--- config.mk ---
export PLATFORM = ihp-sg13g2
export DESIGN_NAME = dmem_arbiter
export DESIGN_NICKNAME = d
export VERILOG_FILES = /design/src/rtl/dmem_arbiter_pkg.sv /design/src/rtl/owner_fifo.sv /design/src/rtl/dmem_arbiter.sv
export SDC_FILE = /design/constraint.sdc
export NUM_CORES = 1
export LEC_CHECK = 0
export BUFFER_PORTS_ARGS = -buffer_cell sg13g2_buf_2
export CAP_MARGIN = 5
export CORE_AREA = 18 18 139 142
export DETAILED_ROUTE_END_ITERATION = 8
export DIE_AREA = 0 0 157 160
export HOLD_SLACK_MARGIN = 0.03
export PLACE_DENSITY = 0.86
export SYNTH_ARGS = -nofsm -noshare
export SYNTH_HDL_FRONTEND = slang
export SYNTH_HIERARCHICAL = 1
export SYNTH_SLANG_ARGS = --single-unit
export TNS_END_PERCENT = 30
--- constraint.sdc ---
create_clock -name clk -period 2.4 [get_ports clk]
set_input_delay 0.48 -clock clk [delete_from_list [all_inputs] [get_ports clk]]
set_output_delay 0.48 -clock clk [all_outputs]
set_load 0.02 [all_outputs]
--- src/rtl/dmem_arbiter_pkg.sv ---
// Shared memory_io types and constants for the data-memory arbiter and its helpers.
// Holds the request/response structs, their idle values and the owner encoding.
package dmem_arbiter_pkg;

  typedef enum logic {
    MEM_CORE   = 1'b0,
    MEM_VECTOR = 1'b1
  } mem_owner_t;

  typedef struct packed {
    logic        valid;
    logic [31:0] addr;
    logic [31:0] data;
    logic        do_read;
    logic        do_write;
    logic [7:0]  user_tag;
  } memory_io_req;

  typedef struct packed {
    logic        valid;
    logic        ready;
    logic [31:0] addr;
    logic [31:0] data;
    logic [7:0]  user_tag;
  } memory_io_rsp;

  localparam memory_io_req memory_io_no_req = '0;
  localparam memory_io_rsp memory_io_no_rsp = '0;

endpackage

--- src/rtl/owner_fifo.sv ---
// Small synchronous FIFO with an explicit occupancy count; reusable for any N-port arbiter
// that needs to remember who owns each in-flight transaction. DEPTH must be a power of two.
module owner_fifo #(
  parameter int WIDTH = 1,
  parameter int DEPTH = 4
) (
  input  logic                     clk,
  input  logic                     reset,
  input  logic                     push,
  input  logic [WIDTH-1:0]         push_data,
  input  logic                     pop,
  output logic [WIDTH-1:0]         pop_data,
  output logic                     full,
  output logic                     empty,
  output logic [$clog2(DEPTH):0]   count
);

  localparam int AW = $clog2(DEPTH);

  logic [WIDTH-1:0] mem [DEPTH];
  logic [AW-1:0]    rd_ptr;
  logic [AW-1:0]    wr_ptr;
  logic             do_push;
  logic             do_pop;

  assign full     = (count == (AW+1)'(DEPTH));
  assign empty    = (count == '0);
  assign do_push  = push && !full;
  assign do_pop   = pop && !empty;
  assign pop_data = mem[rd_ptr];

  // NOTE: state registers use non-blocking assignments so every flop samples pre-edge values.
  always_ff @(posedge clk) begin
    if (reset) begin
      rd_ptr <= '0;
      wr_ptr <= '0;
      count  <= '0;
    end else begin
      if (do_push) wr_ptr <= wr_ptr + AW'(1);
      if (do_pop)  rd_ptr <= rd_ptr + AW'(1);
      unique case ({do_push, do_pop})
        2'b10:   count <= count + (AW+1)'(1);
        2'b01:   count <= count - (AW+1)'(1);
        default: count <= count;
      endcase
    end
  end

  // NOTE: storage is deliberately not reset; the count makes stale entries unreachable.
  always_ff @(posedge clk) begin
    if (do_push) mem[wr_ptr] <= push_data;
  end

endmodule

--- src/rtl/dmem_arbiter.sv ---
// Round-robin arbiter sharing one in-order memory port between the scalar core and the
// vector unit; an owner FIFO steers each response back to whoever issued the request.
module dmem_arbiter
  import dmem_arbiter_pkg::*;
#(
  parameter int MAX_OUTSTANDING = 4,
  parameter bit CORE_FIRST      = 1'b1
) (
  input  logic                               clk,
  input  logic                               reset,
  input  memory_io_req                       core_req,
  output memory_io_rsp                       core_rsp,
  input  memory_io_req                       vec_req,
  output memory_io_rsp                       vec_rsp,
  output memory_io_req                       mem_req,
  input  memory_io_rsp                       mem_rsp,
  output logic [$clog2(MAX_OUTSTANDING):0]   outstanding,
  output logic                               orphan_err
);

  mem_owner_t last_grant;
  mem_owner_t winner;
  mem_owner_t head_owner;
  logic [0:0] push_owner;
  logic [0:0] head_bits;
  logic       fifo_full;
  logic       fifo_empty;
  logic       can_accept;
  logic       accept;
  logic       pop;

  // NOTE: every signal assigned in always_comb gets a default first so no latch is inferred.
  always_comb begin
    winner = MEM_CORE;
    if (core_req.valid && vec_req.valid) begin
      if (last_grant == MEM_CORE) winner = MEM_VECTOR;
    end else if (vec_req.valid) begin
      winner = MEM_VECTOR;
    end
  end

  // Full is the registered count, so a same-cycle pop never frees a slot early.
  assign can_accept = mem_rsp.ready && !fifo_full;
  assign accept     = can_accept && (core_req.valid || vec_req.valid) && !reset;
  assign pop        = mem_rsp.valid && !fifo_empty;
  assign push_owner = winner;
  assign head_owner = mem_owner_t'(head_bits);

  owner_fifo #(
    .WIDTH (1),
    .DEPTH (MAX_OUTSTANDING)
  ) u_owner_fifo (
    .clk       (clk),
    .reset     (reset),
    .push      (accept),
    .push_data (push_owner),
    .pop       (pop),
    .pop_data  (head_bits),
    .full      (fifo_full),
    .empty     (fifo_empty),
    .count     (outstanding)
  );

  // Seeding the pointer with the opposite requester makes CORE_FIRST win the first tie.
  always_ff @(posedge clk) begin
    if (reset) begin
      if (CORE_FIRST) last_grant <= MEM_VECTOR;
      else            last_grant <= MEM_CORE;
    end else if (accept) begin
      last_grant <= winner;
    end
  end

  always_ff @(posedge clk) begin
    if (reset)                            orphan_err <= 1'b0;
    else if (mem_rsp.valid && fifo_empty) orphan_err <= 1'b1;
  end

  always_comb begin
    mem_req  = memory_io_no_req;
    core_rsp = memory_io_no_rsp;
    vec_rsp  = memory_io_no_rsp;
    if (!reset) begin
      if (accept) mem_req = (winner == MEM_VECTOR) ? vec_req : core_req;
      core_rsp.ready = accept && (winner == MEM_CORE);
      vec_rsp.ready  = accept && (winner == MEM_VECTOR);
      if (pop) begin
        if (head_owner == MEM_CORE) begin
          core_rsp.valid    = 1'b1;
          core_rsp.addr     = mem_rsp.addr;
          core_rsp.data     = mem_rsp.data;
          core_rsp.user_tag = mem_rsp.user_tag;
        end else begin
          vec_rsp.valid    = 1'b1;
          vec_rsp.addr     = mem_rsp.addr;
          vec_rsp.data     = mem_rsp.data;
          vec_rsp.user_tag = mem_rsp.user_tag;
        end
      end
    end
  end

endmodule
==> results of run 1 <==
## cell usage after synthesis
library cell	count
and2_1	145
inv_1	80
a22oi_1	74
buf_8	21
dfrbpq_1	15
nor2_1	9
buf_16	6
nand2_1	6
buf_2	5
mux2_1	5
a21oi_1	4
nand3_1	4
nor2b_1	4
nor3_1	4
buf_4	3
nand2b_1	3
o21ai_1	3
or3_1	3
and4_1	2
or2_1	2
tiehi	2
xnor2_1	2
xor2_1	2
a21o_1	1
a221oi_1	1
and3_1	1
buf_1	1
mux4_1	1
nand3b_1	1
nand4_1	1
nor2_2	1
nor3_2	1
## how the worst min path moves through the flow
stage | endpoint | slack [ns] | cells after the start
after floorplan | u_owner_fifo/mem[2] | 0.30 | 1
after global placement | orphan_err | 0.28 | 2
after detailed placement | orphan_err | 0.28 | 2
after CTS | orphan_err | 0.29 | 2
after global routing | orphan_err | 0.32 | 2
final | orphan_err | 0.29 | 2
## through the flow
| stage | setup slack, ns | instance area (um^2) |
|---|---|---|
| 2_1_floorplan | 0.814 | 4940 |
| 3_3_place_gp | 0.391 | 8680 |
| 3_5_place_dp | 0.214 | 8690 |
| 4_1_cts | 0.177 | 8770 |
| 5_1_grt | 0.0339 | 8770 |
| 6_report | 0.181 | 8770 |
## power by group through the flow
stage | Combinational (mW) | Clock, mW | Sequential (mW)
2_1_floorplan | 0.136 | 0 | 0.363
3_3_place_gp | 0.311 | 0 | 0.364
3_5_place_dp | 0.317 | 0 | 0.364
4_1_cts | 0.318 | 0.140 | 0.360
5_1_grt | 0.345 | 0.152 | 0.361
6_report | 0.321 | 0.136 | 0.360
## area by class of cell
class | count | area [um^2] | share of cell area (%)
Timing Repair Buffer | 515 | 4620 | 52.7
Multi-Input combinational cell | 280 | 2790 | 31.9
Sequential cell | 15 | 735 | 8.38
Inverter | 80 | 435 | 4.97
Tie cell | 15 | 109 | 1.24
Clock buffer | 5 | 72.6 | 0.828
Clock inverter | 1 | 5.44 | 0.0621
## cell families (layout without fill, tap and decap cells)
family / after synthesis / count (layout) / share of synthesized area, %
AO/OA/AOI/OAI: 83 / 83 / 18.5
XOR/XNOR: 4 / 4 / 1.20
buffers and inverters: 116 / 601 / 26.9
flip-flops: 15 / 15 / 15.2
multiplexers: 6 / 6 / 2.66
other: 2 / 15 / 0.300
AND/OR/NAND/NOR: 187 / 187 / 35.3
## layer usage
| metal | up-vias | part of all wire, % |
|---|---|---|
| Metal1 | 2314 | - |
| Metal5 | - | 0.14 |
| Metal2 | 2056 | 43 |
| Metal4 | 2 | 4.1 |
| Metal3 | 173 | 52 |
## tightest hold or removal path, cell delays in order (launching register included)
cell      delay [ns]
dfrbpq_1        0.18
a21oi_1         0.05
nor2_1          0.03
==> run_results.csv, run 1 <==
group,metric,value,unit
run_status,status,"finished, final reports clean",
critical_path,slowest_delay,0.29,ns
critical_path,worstSetupStartpointType,"flop",
sta,timing.hold.ws,0.289,ns
critical_path,critPathLaunch,"u_owner_fifo/count[0]",
clock_tree,clkTransAtPathRegs,0.04,ns
critical_path,path_cells,"or2_1 -> nor2_1 -> nor2_2 -> and4_1 -> buf_8 -> buf_1 -> buf_1 -> a22oi_1 -> inv_1 -> buf_2",
sta,drv_fanout,0,
floorplanning,die_area,25100,um^2
clock_tree,cts_setup_buffers,0,
clock_tree,clockRootBuffer,"buf_4",
min_path,hold_class,"reg -> reg",
critical_path,path_max_fanout,8,
critical_path,cp_slowest_cell,"and4_1",
global_route,grt.metal2_usage,29.5,%
placed_design,dp_hpwl,24600,um
power_and_ir_drop,power_leakage,426,nW
placed_design,placed_cells,905,
routing,wl_per_cell,29.3,um
layout,nets,1138,
clock_tree,cts_max_level,2,
yosys,syn_avg_cell_area,11.7,um^2
routing,drc,0,
critical_path,cpLargestDelayFamily,"buffers and inverters",
clock_tree,cts_resized,0,
routing,ant_nets,0,
layout,synthToLayoutAreaGrowth,81.1,%
yosys,yosys_warnings,4,
power_and_ir_drop,combPwrFrac,39.3,%
routing,drt_iter0_drc,268,
power_and_ir_drop,power.density,93.1,nW/um^2
yosys,ys_top_cells_by_area,"and2_1 27%, a22oi_1 17%, dfrbpq_1 15%",
layout,instances_no_fill,911,
yosys,synth-seq-area-share,15.2,%
layout,final_common_cell,"buf_2",
floorplanning,start_util,33.2,%
sta,max-slew-margin-rel,83.2,%
clock_tree,ctsHoldBuffers,0,
floorplanning,well_tap_count,0,
yosys,syn_area,4840,um^2
clock_tree,worstSkewPairLatency,0.18,ns
global_route,grt_remaining_overflow,0,
global_route,grt_pass1_wl,36000,um
critical_path,path_buf_inv,5,
critical_path,crit_end,"mem_req[58]",
power_and_ir_drop,total_power,0.817,mW
critical_path,end_kind,"output port",
critical_path,r2r_slack,0.97,ns
yosys,synth_cells,413,
global_route,antenna_found_initial,0,
sta,tightestPinTransition,0.422,ns
yosys,ys_seq_elements,15,
critical_path,crit_arrival,1.74,ns
power_and_ir_drop,clkPwrFrac,16.6,%
min_path,min_from,"orphan_err",
sta,finalCritPeriodShare,92.4,%
sta,rsz0062_at_grt,"no",
placed_design,place.gp.congestion,0.757,
sta,setup-tns-final,0,ns
floorplanning,die_x,157,um
global_route,top_usage_layer,"Metal2",
routing,vias_per_cell,4.99,
clock_tree,numClockSinks,15,
yosys,synth.distinct_cells,32,
global_route,grtUsagemetal4,0.461,%
sta,setup_violations,0,
routing,wl_metal3,14000,um
critical_path,required,1.92,ns
yosys,netlist.area_leader.share,27.2,%
global_route,grt_use_total,13.2,%
routing,wl_metal2,11500,um
sta,min_period,2.22,ns
routing,vias,4545,
run,max_cap_viol_count,0,
critical_path,reg2reg_from,"u_owner_fifo/count[0]",
power_and_ir_drop,power.switching,0.218,mW
layout,postLayoutCoreUtil,60.2,%
routing,route.metal4.wl,1110,um
layout,layout_common_cells,"458 x buf_2, 145 x and2_1, 81 x inv_1",
critical_path,reg2reg_depth,9,
layout,antenna_cells,0,
power_and_ir_drop,switching_share,26.7,%
routing,drt-total-wl,26700,um
routing,detail_route.first_pass.iterations,4,
critical_path,worstReg2RegEnd,"u_owner_fifo/count[1]",
critical_path,timing.critical_path.depth,10,
floorplanning,core-area,14600,um^2
floorplanning,fp.dieH,160,um
critical_path,crit_top_cell,"buf_1",
layout,drive_above_1_share,51.4,%
sta,max_freq,451,MHz
power_and_ir_drop,p_seq_share,44.1,%
floorplanning,rows,32,
layout,fillers,868,
global_route,grt_max_degree,9,
sta,drv_slew,0,
floorplanning,io-pin-count,453,
yosys,synth_top_area_cell,"and2_1",
sta,finalHoldViolations,0,
critical_path,crit_type,"reg -> out",
power_and_ir_drop,ir_drop,1.52,mV
clock_tree,numCtsBuffers,5,
placed_design,io_buffers,452,
clock_tree,cts_tree,"done",
global_route,metal3_usage,23.3,%
global_route,grt_pass1_vias,4313,
clock_tree,cts_buffer_depth,2,
power_and_ir_drop,intPower,0.598,mW
sta,clock_skew,0.00489,ns
Note: power is estimated with default switching activity, not from simulation.
==> run 2, diff against run 1 <==
--- a/config.mk
+++ b/config.mk
@@ -7,11 +7,12 @@
 export LEC_CHECK = 0
 export BUFFER_PORTS_ARGS = -buffer_cell sg13g2_buf_2
 export CAP_MARGIN = 5
-export CORE_AREA = 18 18 139 142
+export CELL_PAD_IN_SITES_DETAIL_PLACEMENT = 0
+export CELL_PAD_IN_SITES_GLOBAL_PLACEMENT = 1
+export CORE_UTILIZATION = 22
 export DETAILED_ROUTE_END_ITERATION = 8
-export DIE_AREA = 0 0 157 160
 export HOLD_SLACK_MARGIN = 0.03
-export PLACE_DENSITY = 0.86
+export PLACE_DENSITY = 0.92
 export SYNTH_ARGS = -nofsm -noshare
 export SYNTH_HDL_FRONTEND = slang
 export SYNTH_HIERARCHICAL = 1
==> constraint.sdc (replaced) <==
create_clock -name clk -period 2.4 [get_ports clk]
set_input_delay 0.48 -clock clk [delete_from_list [all_inputs] [get_ports clk]]
set_output_delay 0.48 -clock clk [all_outputs]
set_load 0.01 [all_outputs]
==> run 2 against run 1 <==
  * Utilization decreased by 19 points
  * Sequential share of layout area about the same
  * Count of clock-buffer cells in the layout unchanged
  * Power increased by 8.1%
  * Clock power increased by 64%
  * Critical path type is now in -> out
  * Critical path depth unchanged
  * Global-route usage decreased by 3.6 points
  * Hold slack improved by 0.026 ns
  * Largest power group unchanged
==> run_results.csv, run 2 (same netlist as run 1, synthesis figures left out) <==
group,metric,value,unit
sta,setup_violations,0,
global_route,antenna_found_initial,0,
clock_tree,numCtsBuffers,5,
clock_tree,numClockSinks,15,
layout,antenna_cells,0,
floorplanning,core-area,21200,um^2
run_status,status,"finished, final reports clean",
sta,max_freq,455,MHz
clock_tree,cts_tree,"done",
clock_tree,clkTransAtPathRegs,0.02,ns
sta,drv_fanout,0,
layout,fillers,1372,
min_path,hold_class,"reg -> reg",
layout,nets,1141,
sta,rsz0062_at_grt,"no",
global_route,grt_remaining_overflow,0,
power_and_ir_drop,total_power,0.883,mW
critical_path,required,1.92,ns
floorplanning,io-pin-count,453,
layout,layout_common_cells,"457 x buf_2, 145 x and2_1, 81 x inv_1",
global_route,grt_pass1_wl,35200,um
sta,drv_slew,0,
min_path,whs_path_depth,1,
floorplanning,fp.dieH,183,um
layout,drive_above_1_share,50.9,%
critical_path,critPathLaunch,"reset",
global_route,grt_pass1_vias,4352,
floorplanning,die_x,183,um
placed_design,dp_hpwl,23700,um
clock_tree,cts_max_level,2,
placed_design,io_buffers,452,
routing,drt_iter0_drc,282,
floorplanning,well_tap_count,0,
routing,route.metal4.wl,569,um
sta,max-slew-margin-rel,92.5,%
clock_tree,cts_resized,0,
sta,tightestPinTransition,0.187,ns
routing,vias_per_cell,4.82,
critical_path,reg2reg_depth,8,
critical_path,crit_arrival,1.72,ns
critical_path,crit_type,"in -> out",
clock_tree,cts_setup_buffers,0,
routing,wl_per_cell,28.4,um
clock_tree,cts_buffer_depth,2,
routing,detail_route.first_pass.iterations,4,
placed_design,place.gp.congestion,0.675,
critical_path,end_kind,"output port",
routing,drt-total-wl,25900,um
sta,min_period,2.20,ns
routing,wl_metal3,14100,um
critical_path,r2r_slack,0.97,ns
power_and_ir_drop,power.density,100,nW/um^2
floorplanning,rows,38,
routing,wl_metal2,11200,um
critical_path,reg2reg_from,"u_owner_fifo/count[0]",
layout,final_common_cell,"buf_2",
clock_tree,clockRootBuffer,"buf_8",
floorplanning,start_util,22.8,%
routing,ant_nets,0,
floorplanning,die_area,33600,um^2
critical_path,path_max_fanout,8,
clock_tree,ctsHoldBuffers,0,
power_and_ir_drop,ir_drop,3.36,mV
power_and_ir_drop,power_leakage,843,nW
layout,synthToLayoutAreaGrowth,81.6,%
routing,vias,4406,
routing,drc,0,
clock_tree,worstSkewPairLatency,0.14,ns
sta,finalCritPeriodShare,91.5,%
run,max_cap_viol_count,0,
sta,setup-tns-final,0,ns
global_route,grt_max_degree,9,
sta,clock_skew,0.00133,ns
sta,finalHoldViolations,0,
global_route,grt_use_total,9.59,%
min_path,min_from,"u_owner_fifo/mem[3]",
critical_path,worstReg2RegEnd,"u_owner_fifo/mem[2]",
critical_path,worstSetupStartpointType,"primary input",
min_path,holdPathEnd,"u_owner_fifo/mem[3]",
==> run 2: per-layer routing <==
layer	track usage, %	up-vias	share of wire, %
Metal5	0	-	0
Metal4	0.0935	0	2.2
Metal2	20.3	1995	43
Metal3	18.1	93	54
Metal1	-	2318	-
==> run 2: layout make-up <==
class | instances | area (um^2) | area share (%)
Tie cell | 15 | 109 | 1.24
Multi-Input combinational cell | 280 | 2790 | 31.8
Clock inverter | 1 | 5.44 | 0.0619
Timing Repair Buffer | 518 | 4600 | 52.3
Sequential cell | 15 | 735 | 8.36
Clock buffer | 5 | 118 | 1.34
Inverter | 80 | 435 | 4.95
==> run 2: power breakdown <==
part | switching, mW | total (mW) | internal [mW]
clock network | 0.0683 | 0.223 | 0.154
logic | 0.132 | 0.298 | 0.166
registers | 0.00594 | 0.361 | 0.355
==> run 2: how the worst max path moves through the flow <==
stage,to,slack (ns),cells past startpoint
floorplan,mem_req[65],0.86,7
global placement,mem_req[22],0.40,8
detailed placement,mem_req[37],0.13,10
CTS,mem_req[37],0.12,10
global route,mem_req[41],0.04,11
finish,mem_req[41],0.20,10
==> run 2: worst max-delay path, cell delays in order <==
cell,delay (ns)
buf_2,0.09
nor2_2,0.09
and4_1,0.26
buf_4,0.13
buf_1,0.13
buf_2,0.15
buf_1,0.16
a22oi_1,0.09
inv_1,0.04
buf_2,0.08
==> run 2: per-stage QoR <==
step	utilization [%]	setup WS [ns]	hold slack [ns]	std cells	area [um^2]
2_1_floorplan	-	0.856	0.286	426	4940
3_3_place_gp	40.7	0.395	0.311	905	8640
3_5_place_dp	40.8	0.128	0.315	908	8660
4_1_cts	41.4	0.122	0.321	914	8790
5_1_grt	41.4	0.0359	0.334	914	8790
6_report	41.4	0.203	0.316	914	8790
